## config.mk

```make
export PLATFORM = ihp-sg13g2
export DESIGN_NAME = digit_serial_subtractor
export DESIGN_NICKNAME = d
export VERILOG_FILES = /design/src/rtl/digit_serial_subtractor.sv
export SDC_FILE = /design/constraint.sdc
export NUM_CORES = 1
export LEC_CHECK = 0
export BUFFER_PORTS_ARGS = -buffer_cell sg13g2_buf_1
export CAP_MARGIN = 30
export CORE_ASPECT_RATIO = 1.5
export CORE_MARGIN = 22
export CORE_UTILIZATION = 55
export DETAILED_ROUTE_END_ITERATION = 10
export PLACE_DENSITY = 0.84
export RECOVER_POWER = 50
export SLEW_MARGIN = 20
export SYNTH_ARGS = -nofsm -noshare
export SYNTH_HDL_FRONTEND = slang
export SYNTH_SLANG_ARGS = --single-unit
export TNS_END_PERCENT = 50
```

## constraint.sdc

```tcl
create_clock -name clk -period 3 [get_ports clk]
set_input_delay 0.6 -clock clk [delete_from_list [all_inputs] [get_ports clk]]
set_output_delay 0.6 -clock clk [all_outputs]
set_load 0.02 [all_outputs]
```

## src/rtl/digit_serial_subtractor.sv

```systemverilog
// Multi-cycle unsigned subtractor: diff = a - b - borrow_in, DIGIT bits per clock over WIDTH/DIGIT cycles.
// Optional macro SUB_SATURATE_EN clamps an underflowing result to zero at completion.
module digit_serial_subtractor #(
    parameter int WIDTH = 16,
    parameter int DIGIT = 4
) (
    input  logic             clk,
    input  logic             rst,
    input  logic             start,
    input  logic [WIDTH-1:0] a,
    input  logic [WIDTH-1:0] b,
    input  logic             borrow_in,
    output logic             busy,
    output logic             done,
    output logic [WIDTH-1:0] diff,
    output logic             borrow_out,
    output logic             zero
);

    localparam int N  = WIDTH / DIGIT;
    localparam int CW = (N > 1) ? $clog2(N) : 1;
    localparam logic [CW-1:0] LAST = CW'(N - 1);

    typedef enum logic [1:0] {
        IDLE = 2'd0,
        RUN  = 2'd1,
        DONE = 2'd2
    } state_t;

    state_t            state;
    state_t            state_next;

    logic [WIDTH-1:0]  a_reg;
    logic [WIDTH-1:0]  b_reg;
    logic [WIDTH-1:0]  res_reg;
    logic              borrow_reg;
    logic [CW-1:0]     cnt;

    logic              accept;
    logic              last;
    int                base;
    logic [DIGIT-1:0]  a_dig;
    logic [DIGIT-1:0]  b_dig;
    logic [DIGIT:0]    dig_sum;
    logic [DIGIT-1:0]  d;
    logic              bout;
    logic [WIDTH-1:0]  res_next;
    logic [WIDTH-1:0]  final_diff;
    logic              final_zero;

    // Start is honoured in IDLE and in the single DONE cycle; a running operation is never disturbed.
    assign accept = start && (state != RUN);
    assign last   = (cnt == LAST);
    assign busy   = (state == RUN);
    assign done   = (state == DONE);

    always_ff @(posedge clk or posedge rst) begin
        if (rst) begin
            state <= IDLE;
        end else begin
            state <= state_next;
        end
    end

    always_comb begin
        state_next = state;
        case (state)
            IDLE:    if (start) state_next = RUN;
            RUN:     if (last)  state_next = DONE;
            DONE:    state_next = start ? RUN : IDLE;
            default: state_next = IDLE;
        endcase
    end

    // One digit of the borrow chain; the sign bit of the (DIGIT+1)-bit difference is the new borrow.
    always_comb begin
        base     = int'(cnt) * DIGIT;
        a_dig    = a_reg[base +: DIGIT];
        b_dig    = b_reg[base +: DIGIT];
        dig_sum  = {1'b0, a_dig} - {1'b0, b_dig} - {{DIGIT{1'b0}}, borrow_reg};
        d        = dig_sum[DIGIT-1:0];
        bout     = dig_sum[DIGIT];
        res_next = res_reg;
        res_next[base +: DIGIT] = d;
    end

`ifdef SUB_SATURATE_EN
    always_comb begin
        final_diff = bout ? '0 : res_next;
        final_zero = bout ? 1'b1 : (res_next == '0);
    end
`else
    always_comb begin
        final_diff = res_next;
        final_zero = (res_next == '0);
    end
`endif

    // Operand capture, digit iteration and result publication; published outputs only change at completion.
    always_ff @(posedge clk or posedge rst) begin
        if (rst) begin
            a_reg      <= '0;
            b_reg      <= '0;
            res_reg    <= '0;
            borrow_reg <= 1'b0;
            cnt        <= '0;
            diff       <= '0;
            borrow_out <= 1'b0;
            zero       <= 1'b0;
        end else if (accept) begin
            a_reg      <= a;
            b_reg      <= b;
            res_reg    <= '0;
            borrow_reg <= borrow_in;
            cnt        <= '0;
        end else if (state == RUN) begin
            res_reg    <= res_next;
            borrow_reg <= bout;
            cnt        <= cnt + 1'b1;
            if (last) begin
                diff       <= final_diff;
                borrow_out <= bout;
                zero       <= final_zero;
            end
        end
    end

endmodule

```

## ihp-sg13g2_excerpts/config.mk

```make
# From ihp-sg13g2/config.mk (excerpt)
# The design's config.mk overrides what is set with ?=.
export DONT_USE_CELLS += \
sg13g2_lgcp_1 \
sg13g2_sighold \
sg13g2_slgcp_1 \
sg13g2_dfrbp_2
export IO_PLACER_V ?= Metal2
export IO_PLACER_H ?= Metal3
export MIN_ROUTING_LAYER    ?= Metal2
export MAX_ROUTING_LAYER    ?= Metal5
```

## ihp-sg13g2_excerpts/tech.lef

```lef
# From ihp-sg13g2/lef/sg13g2_tech.lef (excerpt)
LAYER Metal1
  TYPE ROUTING ;
  DIRECTION HORIZONTAL ;
  PITCH 0.42 ;
  WIDTH 0.16 ;
END Metal1
LAYER Metal2
  TYPE ROUTING ;
  DIRECTION VERTICAL ;
  PITCH 0.48 ;
  WIDTH 0.20 ;
END Metal2
LAYER Metal3
  TYPE ROUTING ;
  DIRECTION HORIZONTAL ;
  PITCH 0.42 ;
  WIDTH 0.20 ;
END Metal3
LAYER Metal4
  TYPE ROUTING ;
  DIRECTION VERTICAL ;
  PITCH 0.48 ;
  WIDTH 0.20 ;
END Metal4
LAYER Metal5
  TYPE ROUTING ;
  DIRECTION HORIZONTAL ;
  PITCH 0.42 ;
  WIDTH 0.20 ;
END Metal5
# From ihp-sg13g2/lef/sg13g2_stdcell.lef (excerpt)
SITE CoreSite
  CLASS CORE ;
  SIZE 0.48 BY 3.78 ;
END CoreSite
```

## ihp-sg13g2_excerpts/setRC.tcl

```tcl
# From ihp-sg13g2/setRC.tcl (excerpt)
# kohm/um and pF/um, for estimates until the routed wires are extracted.
set_layer_rc -layer Metal2 -resistance 2.53519E-03 -capacitance 1.69121E-04
set_layer_rc -layer Metal3 -resistance 1.54329E-03 -capacitance 1.82832E-04
set_layer_rc -layer Metal4 -resistance 6.31424E-04 -capacitance 1.66454E-04
set_layer_rc -layer Metal5 -resistance 6.84051E-04 -capacitance 8.57431E-05
set_wire_rc -signal -resistance 2.07259E-03 -capacitance 1.73072E-04
set_wire_rc -clock -resistance 2.48603E-03 -capacitance 1.44812E-04
```

## ihp-sg13g2_excerpts/cells.lib

```liberty
/* An excerpt, not the whole library; the values are those that the flow read. It holds, for a
   selection of cell families, the type with the most instances after synthesis of the first run.
   Some cells of the worst setup path after synthesis of the first run are included. Some of that
   path's arcs have their delay table, with only the index points near the path's slews and loads.
   Where several tables fit an arc's edges, the slowest sets its delay; tables that set no delay on
   this path are left out. The other tables are samples, cut to their first index points. Everything
   else is left out. */
/* ihp-sg13g2/lib/sg13g2_stdcell_typ_1p20V_25C.lib */
library (sg13g2_stdcell_typ_1p20V_25C) {
  delay_model : table_lookup;
  capacitive_load_unit (1,pf);
  leakage_power_unit : "1pW";
  time_unit : "1ns";
  voltage_unit : "1V";
  nom_temperature : 25;
  nom_voltage : 1.2;
  operating_conditions (sg13g2_stdcell_typ_1p20V_25C) {
    process : 1;
    temperature : 25;
    voltage : 1.2;
  }
  lu_table_template (TIMING_DELAY_7x7ds1) {
    variable_1 : input_net_transition;
    variable_2 : total_output_net_capacitance;
  }
  power_lut_template (passive_POWER_7x1ds1) {
    variable_1 : input_transition_time;
  }
  cell (sg13g2_a221oi_1) {
    area : 14.5152;
    pin (Y) {
      direction : "output";
      function : "!((A1*A2)+(B1*B2)+C1)";
      timing () {
        related_pin : "B2";
        timing_sense : negative_unate;
        timing_type : combinational;
        when : "(A1 * !A2 * B1 * !C1)";
        cell_rise (TIMING_DELAY_7x7ds1) {
          index_1 ("0.0186, 0.0966, 0.174");
          index_2 ("0.001, 0.0234");
          values ( \
            "0.107336, 0.3069", \
            "0.136267, 0.33759", \
            "0.157489, 0.364341" \
          );
        }
      }
    }
    pin (A1) {
      direction : "input";
      capacitance : 0.00296655;
    }
    pin (A2) {
      direction : "input";
      capacitance : 0.00300247;
    }
    pin (B1) {
      direction : "input";
      capacitance : 0.00292453;
    }
    pin (B2) {
      direction : "input";
      capacitance : 0.00302059;
    }
    pin (C1) {
      direction : "input";
      capacitance : 0.0028559;
    }
  }
  cell (sg13g2_buf_16) {
    area : 45.36;
    pin (X) {
      direction : "output";
      function : "A";
      timing () {
        related_pin : "A";
        timing_sense : positive_unate;
        timing_type : combinational;
        cell_rise (TIMING_DELAY_7x7ds1) {
          index_1 ("0.0186, 0.0966");
          index_2 ("0.001, 0.3744");
          values ( \
            "0.0559696, 0.129942", \
            "0.09361, 0.168776" \
          );
        }
      }
    }
    pin (A) {
      direction : "input";
      capacitance : 0.0170499;
    }
  }
  cell (sg13g2_dfrbpq_1) {
    area : 48.9888;
    cell_leakage_power : 510.516;
    pin (Q) {
      direction : "output";
      function : "IQ";
      timing () {
        related_pin : "CLK";
        timing_sense : non_unate;
        timing_type : rising_edge;
        cell_rise (TIMING_DELAY_7x7ds1) {
          index_1 ("0.0186, 0.0966");
          index_2 ("0.001, 0.0234");
          values ( \
            "0.156312, 0.221556", \
            "0.193883, 0.259702" \
          );
        }
      }
    }
    pin (CLK) {
      direction : "input";
      capacitance : 0.00276968;
      internal_power () {
        rise_power (passive_POWER_7x1ds1) {
          index_1 ("0.0186, 0.0966");
          values ( \
            "0.0110468, 0.0106605" \
          );
        }
      }
    }
    pin (D) {
      direction : "input";
      capacitance : 0.00141962;
    }
    pin (RESET_B) {
      direction : "input";
      capacitance : 0.00508666;
    }
    ff (IQ,IQN) {
      clear : "RESET_B'";
      clocked_on : "CLK";
      next_state : "D";
    }
  }
  cell (sg13g2_mux2_1) {
    area : 18.144;
    cell_leakage_power : 246.339;
    pin (X) {
      direction : "output";
      function : "(!S*A0)+(S*A1)";
      timing () {
        related_pin : "A1";
        timing_sense : positive_unate;
        timing_type : combinational;
        cell_fall (TIMING_DELAY_7x7ds1) {
          index_1 ("0.0186, 0.0966, 0.174");
          index_2 ("0.001, 0.0234");
          values ( \
            "0.0969935, 0.171768", \
            "0.128675, 0.204437", \
            "0.152699, 0.230586" \
          );
        }
      }
    }
    pin (A0) {
      direction : "input";
      capacitance : 0.00278055;
    }
    pin (A1) {
      direction : "input";
      capacitance : 0.00288461;
    }
    pin (S) {
      direction : "input";
      capacitance : 0.00505031;
    }
  }
  cell (sg13g2_nand2_1) {
    area : 7.2576;
    cell_leakage_power : 81.2456;
    pin (Y) {
      direction : "output";
      function : "!(A*B)";
    }
    pin (A) {
      direction : "input";
      capacitance : 0.00288593;
    }
    pin (B) {
      direction : "input";
      capacitance : 0.00297812;
    }
  }
  cell (sg13g2_nor2_1) {
    area : 7.2576;
    cell_leakage_power : 82.9235;
    pin (Y) {
      direction : "output";
      function : "!(A+B)";
    }
    pin (A) {
      direction : "input";
      capacitance : 0.00304068;
    }
    pin (B) {
      direction : "input";
      capacitance : 0.00291906;
    }
  }
  cell (sg13g2_o21ai_1) {
    area : 9.072;
    cell_leakage_power : 126.64;
    pin (Y) {
      direction : "output";
      function : "!((A1+A2)*B1)";
    }
    pin (A1) {
      direction : "input";
      capacitance : 0.00337155;
    }
    pin (A2) {
      direction : "input";
      capacitance : 0.0033406;
    }
    pin (B1) {
      direction : "input";
      capacitance : 0.00320963;
    }
  }
  cell (sg13g2_xor2_1) {
    area : 14.5152;
    pin (X) {
      direction : "output";
      function : "(A^B)";
      timing () {
        related_pin : "A";
        timing_sense : non_unate;
        timing_type : combinational;
        cell_rise (TIMING_DELAY_7x7ds1) {
          index_1 ("0.0186, 0.0966");
          index_2 ("0.0234, 0.039");
          values ( \
            "0.190667, 0.281033", \
            "0.223767, 0.314427" \
          );
        }
      }
    }
    pin (A) {
      direction : "input";
      capacitance : 0.00574527;
    }
    pin (B) {
      direction : "input";
      capacitance : 0.00513561;
    }
  }
}
```

### Word-level counts from Yosys, hierarchy flattened

Cells that the tools add are included.

| cells by class | value |
|---|---|
| add/sub/neg operators | 4 |
| shift operators | 4 |
| bitwise logic cells | 1 |
| muxes and demuxes | 11 |
| reductions and logical operators | 6 |
| equality and inequality tests | 6 |

Operators by type and width:

| operator | count |
|---|---|
| 4-bit negator with 33-bit output | 1 |
| 4-bit by 33-bit variable shift with 16-bit output (first input constant) | 1 |
| 4-bit by 33-bit indexed part select with 16-bit output | 1 |
| 16-bit two-way mux | 2 |
| 16-bit by 5-bit indexed part select with 4-bit output | 2 |
| 16-bit bitwise mux | 1 |
| 16-bit zero test | 1 |
| 2-bit two-way mux | 4 |
| 2-bit case mux with 3 select lines | 1 |
| 4-bit by 4-bit subtractor with 5-bit output | 1 |
| 5-bit by 1-bit subtractor with 5-bit output | 1 |
| 2-bit == test (second input constant) | 2 |
| 2-bit by 1-bit inequality test with 1-bit output (second input constant) | 2 |
| 1-bit two-way mux | 3 |
| 3-bit AND reduction | 1 |
| 2-bit by 1-bit adder with 2-bit output (second input constant) | 1 |
| 2-bit by 1-bit == test with 1-bit output (second input constant) | 1 |
| 2-bit zero test | 1 |
| 2-bit inequality test (second input constant) | 1 |
| 2-bit AND reduction | 1 |
| 2-bit nonzero test | 1 |
| 1-bit logical AND | 1 |
| 1-bit inverter | 1 |

| storage, ports and cells | value |
|---|---|
| register bits after elaboration | 71 |
| input bits | 36 |
| output and inout bits | 20 |
| word-level logic and storage cells | 41 |

### Longest topological paths before layout

Gate-level depths: netlist of the first run.

| depth | value |
|---|---|
| word-level depth | 7 |
| depth in mapped cells | 10 |
| gate-level depth less buffers | 7 |

### Worst setup path before layout of the first run

No wires, ideal clock.

| timing path | value |
|---|---|
| path kind | reg2reg |
| from | register cnt[0] |
| to | register zero |
| period minus slack after synthesis | 1.357 ns |
| slack | 1.643 ns |
| cell stages (with the launch flop) | 7 |
| data required time | 2.862 ns |
| arrival | 1.219 ns |
| path buffers | 1 |
| setup time | 0.138 ns |
| cells stage by stage | dfrbpq_1 buf_16 mux4_1 xor2_1 mux2_1 mux2_1 a221oi_1 |

| between the ends | value |
|---|---|
| word-level cells in the longest chain between the ends | 6 |
| elaborated cells between the ends (all ways) | 11 |
| classes of those cells | add/sub: 3; eq/ne: 1; shift: 4; mux: 1; reduce/logical: 2 |

Ends and longest elaborated chain:

| what | line | source |
|---|---|---|
| start: declaration | 37 | `logic [CW-1:0] cnt;` |
| start signal: assignment | 119 | `cnt <= cnt + 1'b1;` |
| 16-bit by 5-bit indexed part select with 4-bit output (on tied branches) | 78, 79 |  |
| 4-bit by 4-bit subtractor with 5-bit output | 80 | `dig_sum = {1'b0, a_dig} - {1'b0, b_dig} - {{DIGIT{1'b0}}, borrow_reg};` |
| 5-bit by 1-bit subtractor with 5-bit output | 80 |  |
| 4-bit by 33-bit indexed part select with 16-bit output | 84 | `res_next[base +: DIGIT] = d;` |
| 16-bit bitwise mux | 84 |  |
| 16-bit zero test | 95 | `final_zero = (res_next == '0);` |
| end signal: assignment | 123 | `zero <= final_zero;` |
| end: declaration | 17 | `output logic zero` |

Several ways; a longest one is shown, not always the timed one.
A chain may end at the register's enable or synchronous reset.

### Worst setup path in the final report of the first run

| timing path | value |
|---|---|
| from | register cnt[0] |
| to | register res_reg[2] |

| between the ends | value |
|---|---|
| word-level cells in the longest chain between the ends | 7 |
| elaborated cells between the ends (all ways) | 10 |
| classes of those cells | add/sub: 3; shift: 4; mux: 3 |

Ends and longest elaborated chain:

| what | line | source |
|---|---|---|
| 16-bit by 5-bit indexed part select with 4-bit output (on tied branches) | 78, 79 |  |
| 4-bit by 4-bit subtractor with 5-bit output | 80 |  |
| 5-bit by 1-bit subtractor with 5-bit output | 80 |  |
| 4-bit by 33-bit indexed part select with 16-bit output | 84 |  |
| 16-bit bitwise mux (*) | 84 |  |
| 16-bit two-way mux (*) | 116 | `end else if (state == RUN) begin` |
| 16-bit two-way mux (*) | 110 | `end else if (accept) begin` |
| end signal: assignment | 117 | `res_reg <= res_next;` |
| end: declaration | 35 | `logic [WIDTH-1:0] res_reg;` |

Mark *: on every way between the ends. The rest lies on a longest branch, timed or not. The select of a mux whose other input is x is not followed.

### Cells and area after synthesis of the first run, for the excerpt's cell types

Instances and area:

| cell type | count | area of all instances (um^2) |
|---|---|---|
| dfrbpq_1 | 67 | 3282.2 |
| mux2_1 | 49 | 889.1 |
| o21ai_1 | 23 | 208.7 |
| nand2_1 | 23 | 166.9 |
| nor2_1 | 12 | 87.1 |
| a221oi_1 | 2 | 29.0 |
| xor2_1 | 2 | 29.0 |
| buf_16 | 1 | 45.4 |
| other types (17) | 73 | 970.6 |
| total | 252 | 5708.0 |

### Slew, load and delay along the worst setup path after synthesis of the first run

No wires, ideal clock.

| launch | value |
|---|---|
| path kind | reg2reg |
| clock arrival at the launching flip-flop | 0.0000 ns |

Arcs:

| cell type | arc | edges | input transition (ns) | fanout | load (pF) | cell delay (ns) | output arrival (ns) |
|---|---|---|---|---|---|---|---|
| dfrbpq_1 | CLK -> Q | rise -> rise | 0.0000 | 1 | 0.0173 | 0.1948 | 0.1948 |
| buf_16 | A -> X | rise -> rise | 0.0798 | 7 | 0.0677 | 0.0989 | 0.2937 |
| mux4_1 | S0 -> X | rise -> fall | 0.0332 | 3 | 0.0101 | 0.2352 | 0.5290 |
| xor2_1 | A -> X | fall -> rise | 0.0603 | 8 | 0.0297 | 0.2447 | 0.7736 |
| mux2_1 | S -> X | rise -> fall | 0.2699 | 1 | 0.0028 | 0.2175 | 0.9911 |
| mux2_1 | A1 -> X | fall -> fall | 0.0370 | 1 | 0.0030 | 0.1110 | 1.1022 |
| a221oi_1 | B2 -> Y | fall -> rise | 0.0355 | 1 | 0.0014 | 0.1173 | 1.2194 |

| at the end point | value |
|---|---|
| arrival | 1.2194 ns |
| data required time | 2.8620 ns |
| slack | 1.6426 ns |

==> impl.org, run 1 <==
** STA
- The number of max-fanout violations in the final report was 1.
- The number of pins exceeding their max-slew limit in the final report was 0.
- For the final database, setup skew stands at 11.76 ps.
- The final hold violation count is 0.
- Setup repair after global routing missed its margin :: no
- Fraction of the cycle the final worst path needs :: 58.72%
- Timing would allow up to approximately 0.57 GHz.
- The worst path in the final design needs a cycle of 1762 ps, including I/O delays and setup.
- Worst-case headroom to the max-slew limit :: a little under nine tenths
- Setup violations remaining at the end of the flow were counted as 0.
- For the pin with the worst max-slew slack, the measured transition is 357.2 ps.
- After routing, the total negative slack on setup checks comes to 0 ps.

** Run
- The tool flagged a number of max-cap violations equal to 0.

** Detailed routing
- In the routed layout, each cell is associated on average with a via count of 6.267.
- Router iterations before antenna repair :: 4
- In the final routing, the length of wire on Metal2 measures 5014 µm.
- Wire segments on Metal3 add up to around 3900 µm in the final route.
- The final layout contains routed wiring with a total length of ~9500 µm.
- Total length of routed Metal4 wires :: just under 600 µm
- Vias after detailed routing :: roughly 2,200
- Starting DRC count in detailed routing :: 168
- Post-DRT Antenna Nets :: 0
- DRC errors left :: 0
- Dividing the detail-routed wire length by the instance count gives approximately 27 µm.

** Synthesis
- The number of nets in the synthesized netlist is 288.
- After synthesis, the largest family of logic cells by area is multiplexers.
- Compound-cell area share of the yosys netlist :: approximately 6.3%
- Ranked by total cell area, the synthesized netlist is headed by dfrbpq_1 58%, mux2_1 16%, mux4_1 5.3%.
- In this run, distinct cell masters in the synthesized netlist total 25.
- Summed over its instances, the top area cell type makes up between 50% and 60% of the synthesized netlist area.
- The cell count after synthesis came out at 252.
- Post-synthesis xor/xnor area fraction :: 2.034%
- Area fraction in and, or, nand and nor cells after synthesis :: 9.695%
- Register bit total from synthesis :: 67
- After synthesis, the share of cell area in mux cells is 20.92%.
- Mapped Area :: ~0.0057 mm²
- Syn avg cell area :: 22.65 µm²
- Sequential elements use 57.50% of the synthesized area.
- For this run, the number of Yosys warnings is 1.
- dfrbpq_1 takes more of the synthesized area than any other cell.

** Final layout
- For this run, the post-layout net count is 373.
- Cells with a size suffix above 1 make up ~5.2% of the layout.
- In the final layout, flip-flops and latches occupy 0.003282 mm².
- Fill cells in the final layout number 483.
- Antenna fix cells :: 0
- Synthesis-to-finish area growth :: 14.97%
- Summing all multi-input logic gate instances after layout gives 0.002221 mm².

** GRT
- Maximum number of pins on one net before global-route repair :: 17
- Sum of overflow across all layers after global routing :: 0
- The first global-routing pass estimated 14,720 µm of wire.
- The via count of the first global-routing pass was 2,153.
- Initial antenna violation count :: 0
- Global-route usage over all layers :: under 10%

** Placement
- Placer Congestion :: 0.5263
- Once detailed placement completed, the half-perimeter wirelength came to 7551 µm.
- IO Port Bufs :: 55

** Critical path
- Along the worst path, the maximum fanout reaches 6.
- On the worst path, the slowest cell contributes a delay of between 300 and 400 ps.
- Required time reported for the critical path endpoint :: 3200 ps
- Category of the critical setup timing path :: flop to flop
- Counting stages on the worst path, the most repeated cell is o21ai_1.
- CP Launch Type :: flop
- Data arrives at the worst endpoint at 1970 ps.
- The worst setup path is captured at a flop.
- Max stage delay cell, worst path :: mux4_1
- Series of cell instances along the critical path :: buf_1, mux4_1, nor2b_1, o21ai_1, a21oi_1, xnor2_1, o21ai_1

** Floorplanning
- Initial core utilization :: 56.83%
- The die is 168.8 µm tall.
- For this design the top-level I/O count stands at 56.
- In this run the core area contains 32 standard-cell rows.
- Number of tap cells inserted :: 0
- From left edge to right edge, the die measures 127.2 µm.
- The floorplan step defined a die boundary enclosing 0.02146 mm².
- Core Region :: 0.01004 mm²

** Run status
- Failing checks :: fanout limit
- Status :: finished, violations left

** Clock network
- Number of clock buffers inserted by TritonCTS :: 17
- Counting along the longest clock path gives a buffer depth of 2.
- The clock drives 67 sinks.
- Insertion delay of the later-clocked pin in the worst-skew pair :: around 330 ps
- Clock tree from TritonCTS :: done
- Post-cts hold buffer count :: 0
- Clock H-tree levels :: 4
- Clock-pin slew was measured on the worst setup and hold paths at 30 ps.
- Buffers added to address setup during post-CTS repair amount to 0.
- Cell at the root of the clock tree :: buf_4
- After clock tree synthesis, the repair step resized 0 gates.

** Hold path
- Hold/Removal Path Class :: flop to flop
[metal layers]
layer,global-route usage (%),up-vias,share of wire (%)
Metal4,0.1962,4,6.1
Metal3,9.548,74,41
Metal5,0,-,0.49
Metal1,-,1133,-
Metal2,16.83,970,53
[layout by cell type, fill, tap and decap left out]
cell      count
a21oi_1       5
buf_8        16
buf_1        77
xor2_1        2
nand4_1       1
dfrbpq_1     67
and3_1        1
a22oi_1       2
nand3_1       3
a221oi_1      2
inv_1        20
xnor2_1       6
mux2_1       49
nand2b_1     10
a21o_1        3
mux4_1        8
nor2_1       12
o21ai_1      23
nand2_1      23
nand3b_1      2
or2_1         3
buf_4         1
nor2b_1       8
a21oi_2       1
nor4_1        3
[synth_stat cells]
cell type  number
nand2_1        23
nand4_1         1
a21oi_1         5
a21oi_2         1
o21ai_1        23
mux4_1          8
buf_1           7
xnor2_1         6
xor2_1          2
nand3b_1        2
a221oi_1        2
and3_1          1
a22oi_1         2
nor2b_1         8
dfrbpq_1       67
buf_8           3
nand2b_1       10
or2_1           3
nor4_1          3
buf_16          1
inv_1           7
a21o_1          3
nand3_1         3
nor2_1         12
mux2_1         49
[kinds of logic after synthesis]
kind of cell	count (synthesis)
muxes	57
DFF	67
AOI/OAI and AO/OA	36
and+or+nand+nor	66
xor gates and xnor gates	8
buffers and inverters	18
[critical path: cells and delay by family, from the launching register on]
kind | cells | cell delay, ps
AND/OR/NAND/NOR | 1 | 120
buffers and inverters | 1 | 250
multiplexers | 1 | 340
flip-flops | 1 | 230
AO/OA/AOI/OAI | 3 | 430
XOR/XNOR | 1 | 270
[layout make-up]
| cell class | instances | share of cell area, % |
|---|---|---|
| inverters | 7 | 0.5806 |
| clock inverters | 13 | 1.078 |
| multi-input cells | 167 | 33.84 |
| flip-flops and latches | 67 | 50.01 |
| clock buffers | 17 | 5.972 |
| repair buffers | 77 | 8.515 |
[per-stage QoR]
stage / utilization [%] / std cells / setup WS [ps] / area [µm²] / hold slack, ps
floorplan: - / 252 / 1021 / 5708 / 272.2
global placement: 60.75 / 318 / 1322 / 6102 / 274.7
detailed placement: 60.75 / 318 / 1265 / 6102 / 286.4
CTS: 65.35 / 348 / 1249 / 6565 / 295.5
global route: 65.34 / 348 / 1150 / 6563 / 315.8
finish: 65.34 / 348 / 1238 / 6563 / 295.0
[final timing paths]
check / start / to / slack, ps / cells after the start
min in group asynchronous: rst / diff[13]$_DFFE_PP0P_ / 630 / 2
worst min register to register: borrow_out$_DFFE_PP0P_ / borrow_out$_DFFE_PP0P_ / 300 / 2
worst max register to register: cnt[0]$_DFFE_PP0P_ / res_reg[2]$_DFFE_PP0P_ / 1240 / 7
max in group asynchronous: rst / a_reg[6]$_DFFE_PP0P_ / 1660 / 5
worst max-delay path: cnt[0]$_DFFE_PP0P_ / res_reg[2]$_DFFE_PP0P_ / 1240 / 7
worst min-delay path: borrow_out$_DFFE_PP0P_ / borrow_out$_DFFE_PP0P_ / 300 / 2
Power of run 1 is not shown: default switching activity piles up to over one toggle a cycle in this logic, so the estimate is an artifact.
==> run 2: changes to the inputs <==
- ABC_AREA: unset -> 1
- PLACE_DENSITY: 0.84 -> 0.82
- clock period: 3 -> 1.75 ns (I/O delays scaled with it)
==> run 2 against run 1 <==
The flow still finishes with violations (fanout limit). Cell area rose by 13%. Non-clock buffer count rose by 31. First-iteration DRC count fell by 23%.
==> impl.org, run 2 <==
** Run status
- The run finished, with violations left.
- Failing checks :: fanout limit

** Clock network
- Clock-pin slew was measured on the worst setup and hold paths at 30 ps.
- Hold repair after CTS inserted 0 buffers.
- In this run the clock root is driven by a buf_4.
- The clock passes through at most 2 buffers.
- Total clock sinks :: 71
- Clock tree from TritonCTS :: done
- Insertion delay of the later-clocked pin in the worst-skew pair :: about 330 ps
- Clock H-tree levels :: 4
- Number of clock buffers inserted by TritonCTS :: 17

** GRT
- For this run the aggregate overflow at the end of global routing stands at 0.
- Global routing consumed, on the Metal2 layer, 20.58% of the routing resources.
- Maximum number of pins on one net before global-route repair :: 17
- Global routing used 7.113% of the available tracks across all layers.
- Metal3 track demand over resource in global routing :: 9.130%
- The global routing stage identified its most utilized layer as Metal2.
- First-pass GRT wire length :: 18,090 µm
- Vias in the first global route :: about 2,700
- Global routing used 0.2431% of the available Metal4 tracks.
- Initial antenna violation count :: 0

** Critical path
- Max stage delay cell, worst path :: dfrbpq_2
- Data on the critical path arrives at its endpoint at 1880 ps.
- Largest fanout of any net on the critical path :: 7
- Critical path's largest stage delay :: roughly 250 ps
- The critical path goes through nor2_2, buf_8, nand2_1, o21ai_1, nor2_1, inv_1, nand2_1, nand2_2, xnor2_1, nand2_1, nand2_2, nor2b_2, nand3_1, nor2_1, nand2_1, nand2_1.
- Cell with the most instances on the worst path :: nand2_1
- STA puts the critical path data required time at 1960 ps.
- Count of buffering cells on the critical path with inverters included :: 2
- Worst setup EP type :: flop
- Broken down by cell family, the worst path's largest delay share belongs to simple AND/OR/NAND/NOR gates.
- The worst setup path is launched from a flop.
- The worst setup path is of the flop to flop kind.
- Across all register-to-register paths, the minimum setup slack is 90 ps.

** Floorplanning
- Die span in y :: ~180 µm
- The total area inside the core boundary comes to 0.01123 mm².
- Initial core utilization :: 56.22%
- Number of tap cells inserted :: 0
- The floorplan has 34 rows.
- During I/O placement, the number of pins put on the boundary was 56.
- The die is 131.5 µm wide.
- Overall die area :: 0.02303 mm²

** Synthesis
- The number of different library cells used by synthesis comes to 26.
- By area the synthesized netlist is led by dfrbpq_1 55%, nand2_1 10%, mux2_1 7.5%.
- Yosys Warn Count :: 1
- Primary FF master, synth :: dfrbpq_1
- Post-Syn Nets :: 409
- Counting flops and latches in the post-synthesis netlist gives between 70 and 80.
- Of the post-synthesis cell area, the dominant cell type holds 55.10%.
- Syn avg cell area :: 16.92 µm²
- Most area-hungry cell type in the Yosys netlist :: dfrbpq_1
- Synthesis produced 373 cells.
- Yosys instantiated no cell more often than nand2_1.
- Mapped Area :: 0.006312 mm²
- Sequential share of the synthesized area :: 55.10%
- The commonest cells after synthesis are 89 x nand2_1, 71 x dfrbpq_1, 44 x o21ai_1, 28 x inv_1, 26 x mux2_1.

** STA
- Fraction of the cycle the final worst path needs :: between 90% and 100%
- Final hold violation count :: 0
- TNS Setup :: 0 ps
- Clock period minus final worst setup slack :: 1665 ps
- Final max-slew violation count :: 0
- Number of max-fanout violations in the final report :: 1
- The worst pin sits at a relative slew slack of 84.94%.
- Highest attainable clock frequency :: 0.6007 GHz
- On the final layout, the worst clock skew is 5.980 ps.
- Setup repair after global routing missed its margin :: yes
- Final setup fails :: 0
- For the pin with the worst max-slew slack, the measured transition is 377.6 ps.

** Detailed routing
- In this run the remaining antenna-violating nets after routing total 0.
- DRC errors left :: 0
- The first detailed-routing pass took 4 iterations.
- After detailed routing, the average wire length per cell comes to between 20 and 25 µm.
- Summed over all nets, wire length on Metal4 after detailed routing comes to 684 µm.
- Average vias per placed instance :: 5.840
- Detailed routing inserted a total of 2,879 vias.
- Metal3 wirelength from detailed routing :: 4204 µm
- WL Metal2 :: 6670 µm
- Wires add up to around 12,000 µm.
- After the first detailed-routing iteration, the DRC count stood at 130.

** Final layout
- Commonest non-fill, non-tap cells in the layout :: 101 x buf_1, 87 x nand2_1, 69 x dfrbpq_1
- Registers take 0.003482 mm².
- The library cell used most frequently in the layout, excluding fill and tap cells, is buf_1.
- Relative to the synthesized area, the layout overhead comes to 17.33%.
- In the final layout, the multi-input gates occupy 0.002462 mm².
- Fill cell instance count of the final layout :: 561
- The repair_antennas step left the layout with diodes totalling 0.
- Fin nets :: 522
- Post-route standard cell area excluding fillers :: 0.007406 mm²
- In the final layout, the share of cells above drive strength 1 is 10.75%.

** Placement
- Once detailed placement completed, the half-perimeter wirelength came to 9298 µm.
- IO Port Bufs :: 55
- Placer Congestion :: 0.5018
- Placement Cell Area :: 0.006849 mm²

** Run
- The tool flagged a number of max-cap violations equal to 0.

** Hold path
- The tightest min-delay check is of the input pin to flop type.
run 2: final cells by class:
class	instances	area share, %
clock buffers	17	5.292
inverters	32	2.646
flip-flops and latches	71	47.01
multi-input cells	256	33.24
clock inverters	9	0.6614
repair buffers	108	11.15
run 2: repair_timing:
item | 4_1_cts | 5_1_grt
gates resized for setup | 2 | 9
setup buffers | 2 | 9
pin swaps | 1 | 14
endpoints found under the setup margin | 1 | 8
endpoints found under the hold margin | 0 | 0
run 2: metal layers:
| layer | part of all wire, % | vias up |
|---|---|---|
| Metal5 | 0 | - |
| Metal4 | 5.9 | 0 |
| Metal3 | 36 | 98 |
| Metal2 | 58 | 1266 |
| Metal1 | - | 1515 |
run 2: through the flow:
step | hold WS (ps) | setup WS [ps] | utilization [%] | instances
after floorplan | 265.5 | 298.5 | - | 373
after global placement | 278.1 | -65.15 | 61.01 | 456
after detailed placement | 280.6 | -126.2 | 61.01 | 456
after CTS | 167.9 | 23.88 | 65.11 | 484
after global routing | 158.8 | -37.38 | 65.97 | 493
final | 179.0 | 85.39 | 65.97 | 493
run 2: final timing paths:
path | startpoint | endpoint | depth (start not counted)
setup / recovery | cnt[1]$_DFFE_PP0P_ | zero$_DFFE_PP0P_ | 16
hold / removal | a[8] | a_reg[8]$_DFFE_PP0P_ | 3
setup reg to reg | cnt[1]$_DFFE_PP0P_ | zero$_DFFE_PP0P_ | 16
hold reg to reg | diff[6]$_DFFE_PP0P_ | diff[6]$_DFFE_PP0P_ | 2
max in group asynchronous | rst | b_reg[0]$_DFFE_PP0P_ | 4
min in group asynchronous | rst | borrow_out$_DFFE_PP0P_ | 2
run 2: kinds of logic after synthesis:
family	synth area share (%)
simple gates	20.32
xor+xnor	0.9198
flops	55.10
mux	7.474
compound gates	10.11
buf+inv	6.065
run 2: tightest hold or removal path, stage by stage:
cell     delay (ps)
buf_1            50
nand2_1          40
o21ai_1          40
Power of run 2 is left out for the same reason.
==> run 3: changes to the inputs <==
- PLACE_DENSITY: 0.82 -> 0.79
==> run 3 against run 2 <==
The flow still finishes with violations (fanout limit). Routed wire length is 5.7% higher. Worst setup slack got worse by 23 ps. Global-route usage up 0.40 points. Register-to-register slack got worse by 20 ps. Clock skew down 2.2 ps. Cell area rose by 1.4%. Critical path type unchanged. Highest routed layer is now Metal5.
==> impl.org, run 3 (synthesis results as in run 2) <==
** Floorplanning
- Standard-cell row count :: 34
- During I/O placement, the number of pins put on the boundary was 56.
- For this configuration, the core starts out at a cell density of 56.22%.
- Die span in y :: 175.2 µm
- The die covers 0.02303 mm².
- Core Region :: about 0.011 mm²
- The design received a total of 0 well taps at floorplan.
- Die X-Extent :: 131.5 µm

** GRT
- Initial antenna violation count :: 0
- In the global route stage, overall resource usage came out at 7.511%.
- Sum of overflow across all layers after global routing :: 0
- Vias in the first global route :: 2,830
- Entering global routing, the biggest net connects 17 pins.
- First-pass GRT wire length :: 18,810 µm

** Clock network
- Total clock sinks :: just over 70
- The clock tree synthesis step divided the H-tree into 4 levels.
- Clock-pin slew on the worst setup and hold paths :: ~30 ps
- Post-cts hold buffer count :: 0
- Insertion delay of the later-clocked pin in the worst-skew pair :: ~330 ps
- Cell at the root of the clock tree :: buf_4
- Clock tree from TritonCTS :: done
- In this run, CTS created clock tree buffers numbering 17.
- Clock Tree Buf Depth :: 2

** Detailed routing
- DRT Wirelength :: ~12,000 µm
- After detailed routing, the number of remaining DRC violations is 0.
- Average vias per placed instance :: 5.812
- The detailed router finished its first iteration with 166 violations.
- Once detail routing completed, the nets flagged for antenna violations numbered 0.
- Router iterations before antenna repair :: 4
- The detailed router placed 2,929 vias in this run.
- Average routed wire per standard cell :: 24.24 µm

** Placement
- The congestion estimate from routability-driven global placement came to 0.5095.
- Port buffering added 55 buffers.
- Detailed placement finished with a half-perimeter wire length of 9747 µm.

** Final layout
- Fraction of layout instances using a drive strength above 1 :: 11.51%
- Fill cell instance count of the final layout :: 552
- Antenna fix cells :: 0
- Leaving out fill and tap cells, the most frequent cell in the layout is buf_1.
- Commonest non-fill, non-tap cells in the layout :: 112 x buf_1, 85 x nand2_1, 69 x dfrbpq_1
- Synthesis-to-finish area growth :: 19.03%
- At the end of the flow, the number of nets in the layout was 533.

** STA
- The number of pins exceeding their max-slew limit in the final report is 0.
- Hold slack final :: between 150 and 200 ps
- Setup repair after global routing missed its margin :: yes
- Worst-case headroom to the max-slew limit :: 89.29%
- Clock skew on the completed layout was measured at 3.739 ps.
- Final setup fails :: 0
- Clock period minus final worst setup slack :: 1688 ps
- Transition time at the pin with the least slew margin :: 268.7 ps
- The final critical path takes up 96.43% of the cycle.
- After routing, the total negative slack on setup checks comes to 0 ps.
- Highest attainable clock frequency :: 0.5926 GHz
- The number of max-fanout violations in the final report was 1.
- The final hold violation count is 0.

** Critical path
- Critical path arrival :: 1900 ps
- Worst setup EP type :: flop
- Required time reported for the critical path endpoint :: 1960 ps
- Largest fanout of any net on the critical path :: 7
- STA classifies the critical path startpoint as a flop.
- By startpoint and endpoint, the worst setup path is classified as flop to flop.

** Hold path
- The worst hold path belongs to the class input pin to flop.

** Run status
- The checks that failed: fanout limit.
- Status :: finished, violations left

** Run
- Max-cap viol count :: 0
-- run 3: cell types whose count changed in the layout (fill, tap and decap cells not counted) --
cell,change
buf_1,+11
buf_2,-2
buf_4,+2
inv_1,-1
inv_2,+2
inv_4,-1
nand2_1,-2
nand2_2,+2
nand2b_1,-2
nand2b_2,+2
-- run 3: through the flow --
stage | utilization, % | instances | worst slack (ps) | instance area, µm²
3_3_place_gp | 61.36 | 461 | -46.27 | 6889
4_1_cts | 65.51 | 490 | 9.967 | 7356
6_report | 66.92 | 504 | 62.47 | 7513
2_1_floorplan | - | 373 | 298.5 | 6314
5_1_grt | 66.92 | 504 | -63.88 | 7513
3_5_place_dp | 61.36 | 461 | -109.0 | 6889
-- run 3: layout make-up --
class                      instances  area [µm²]  area share (%)
clock inverter                     9       48.99          0.6520
clock buffer                      17       391.9           5.216
sequential                        71        3482           46.34
inverter                          32       194.1           2.584
multi-input combinational        256        2480           33.01
timing repair buffer             119       916.3           12.20
-- run 3: worst max-delay path, stage by stage (launching register included) --
cell      delay, ps
dfrbpq_2        230
buf_8           100
inv_8            30
nand2_2          40
nor2b_1          40
nor2_1           90
nand2_1          90
nand2_2          50
nand2_1          60
xnor2_1         170
buf_1           120
nand2_1          50
o21ai_1          80
nand3_1         120
nor2_1           70
nand3_1         100
nor2_1           70
nand2_1          60
nand2_1          30
-- run 3: layer usage --
| metal | part of all wire [%] | vias to the layer above | routed length (µm) | global-route usage, % |
|---|---|---|---|---|
| Metal1 | - | 1530 | - | - |
| Metal4 | 8.0 | 3 | 977 | 0.4254 |
| Metal3 | 35 | 124 | 4258 | 9.543 |
| Metal5 | 0.13 | - | 16 | 0 |
| Metal2 | 57 | 1272 | 6966 | 21.69 |
-- run 3: worst paths after layout --
check / from / cells after the start / slack (ps) / to
worst min-delay path: b[5] / 3 / 180 / b_reg[5]$_DFFE_PP0P_
worst max register to register: cnt[1]$_DFFE_PP0P_ / 18 / 60 / zero$_DFFE_PP0P_
worst max-delay path: cnt[1]$_DFFE_PP0P_ / 18 / 60 / zero$_DFFE_PP0P_
min in group asynchronous: rst / 2 / 280 / res_reg[2]$_DFFE_PP0P_
max in group asynchronous: rst / 4 / 950 / b_reg[1]$_DFFE_PP0P_
worst min register to register: diff[9]$_DFFE_PP0P_ / 2 / 290 / diff[9]$_DFFE_PP0P_
-- run 3: timing repair --
action | CTS | global route
gates resized for setup | 1 | 12
pin swaps | 1 | 9
setup endpoints to repair | 1 | 11
setup buffers | 3 | 14
Power of run 3 is left out for the same reason.
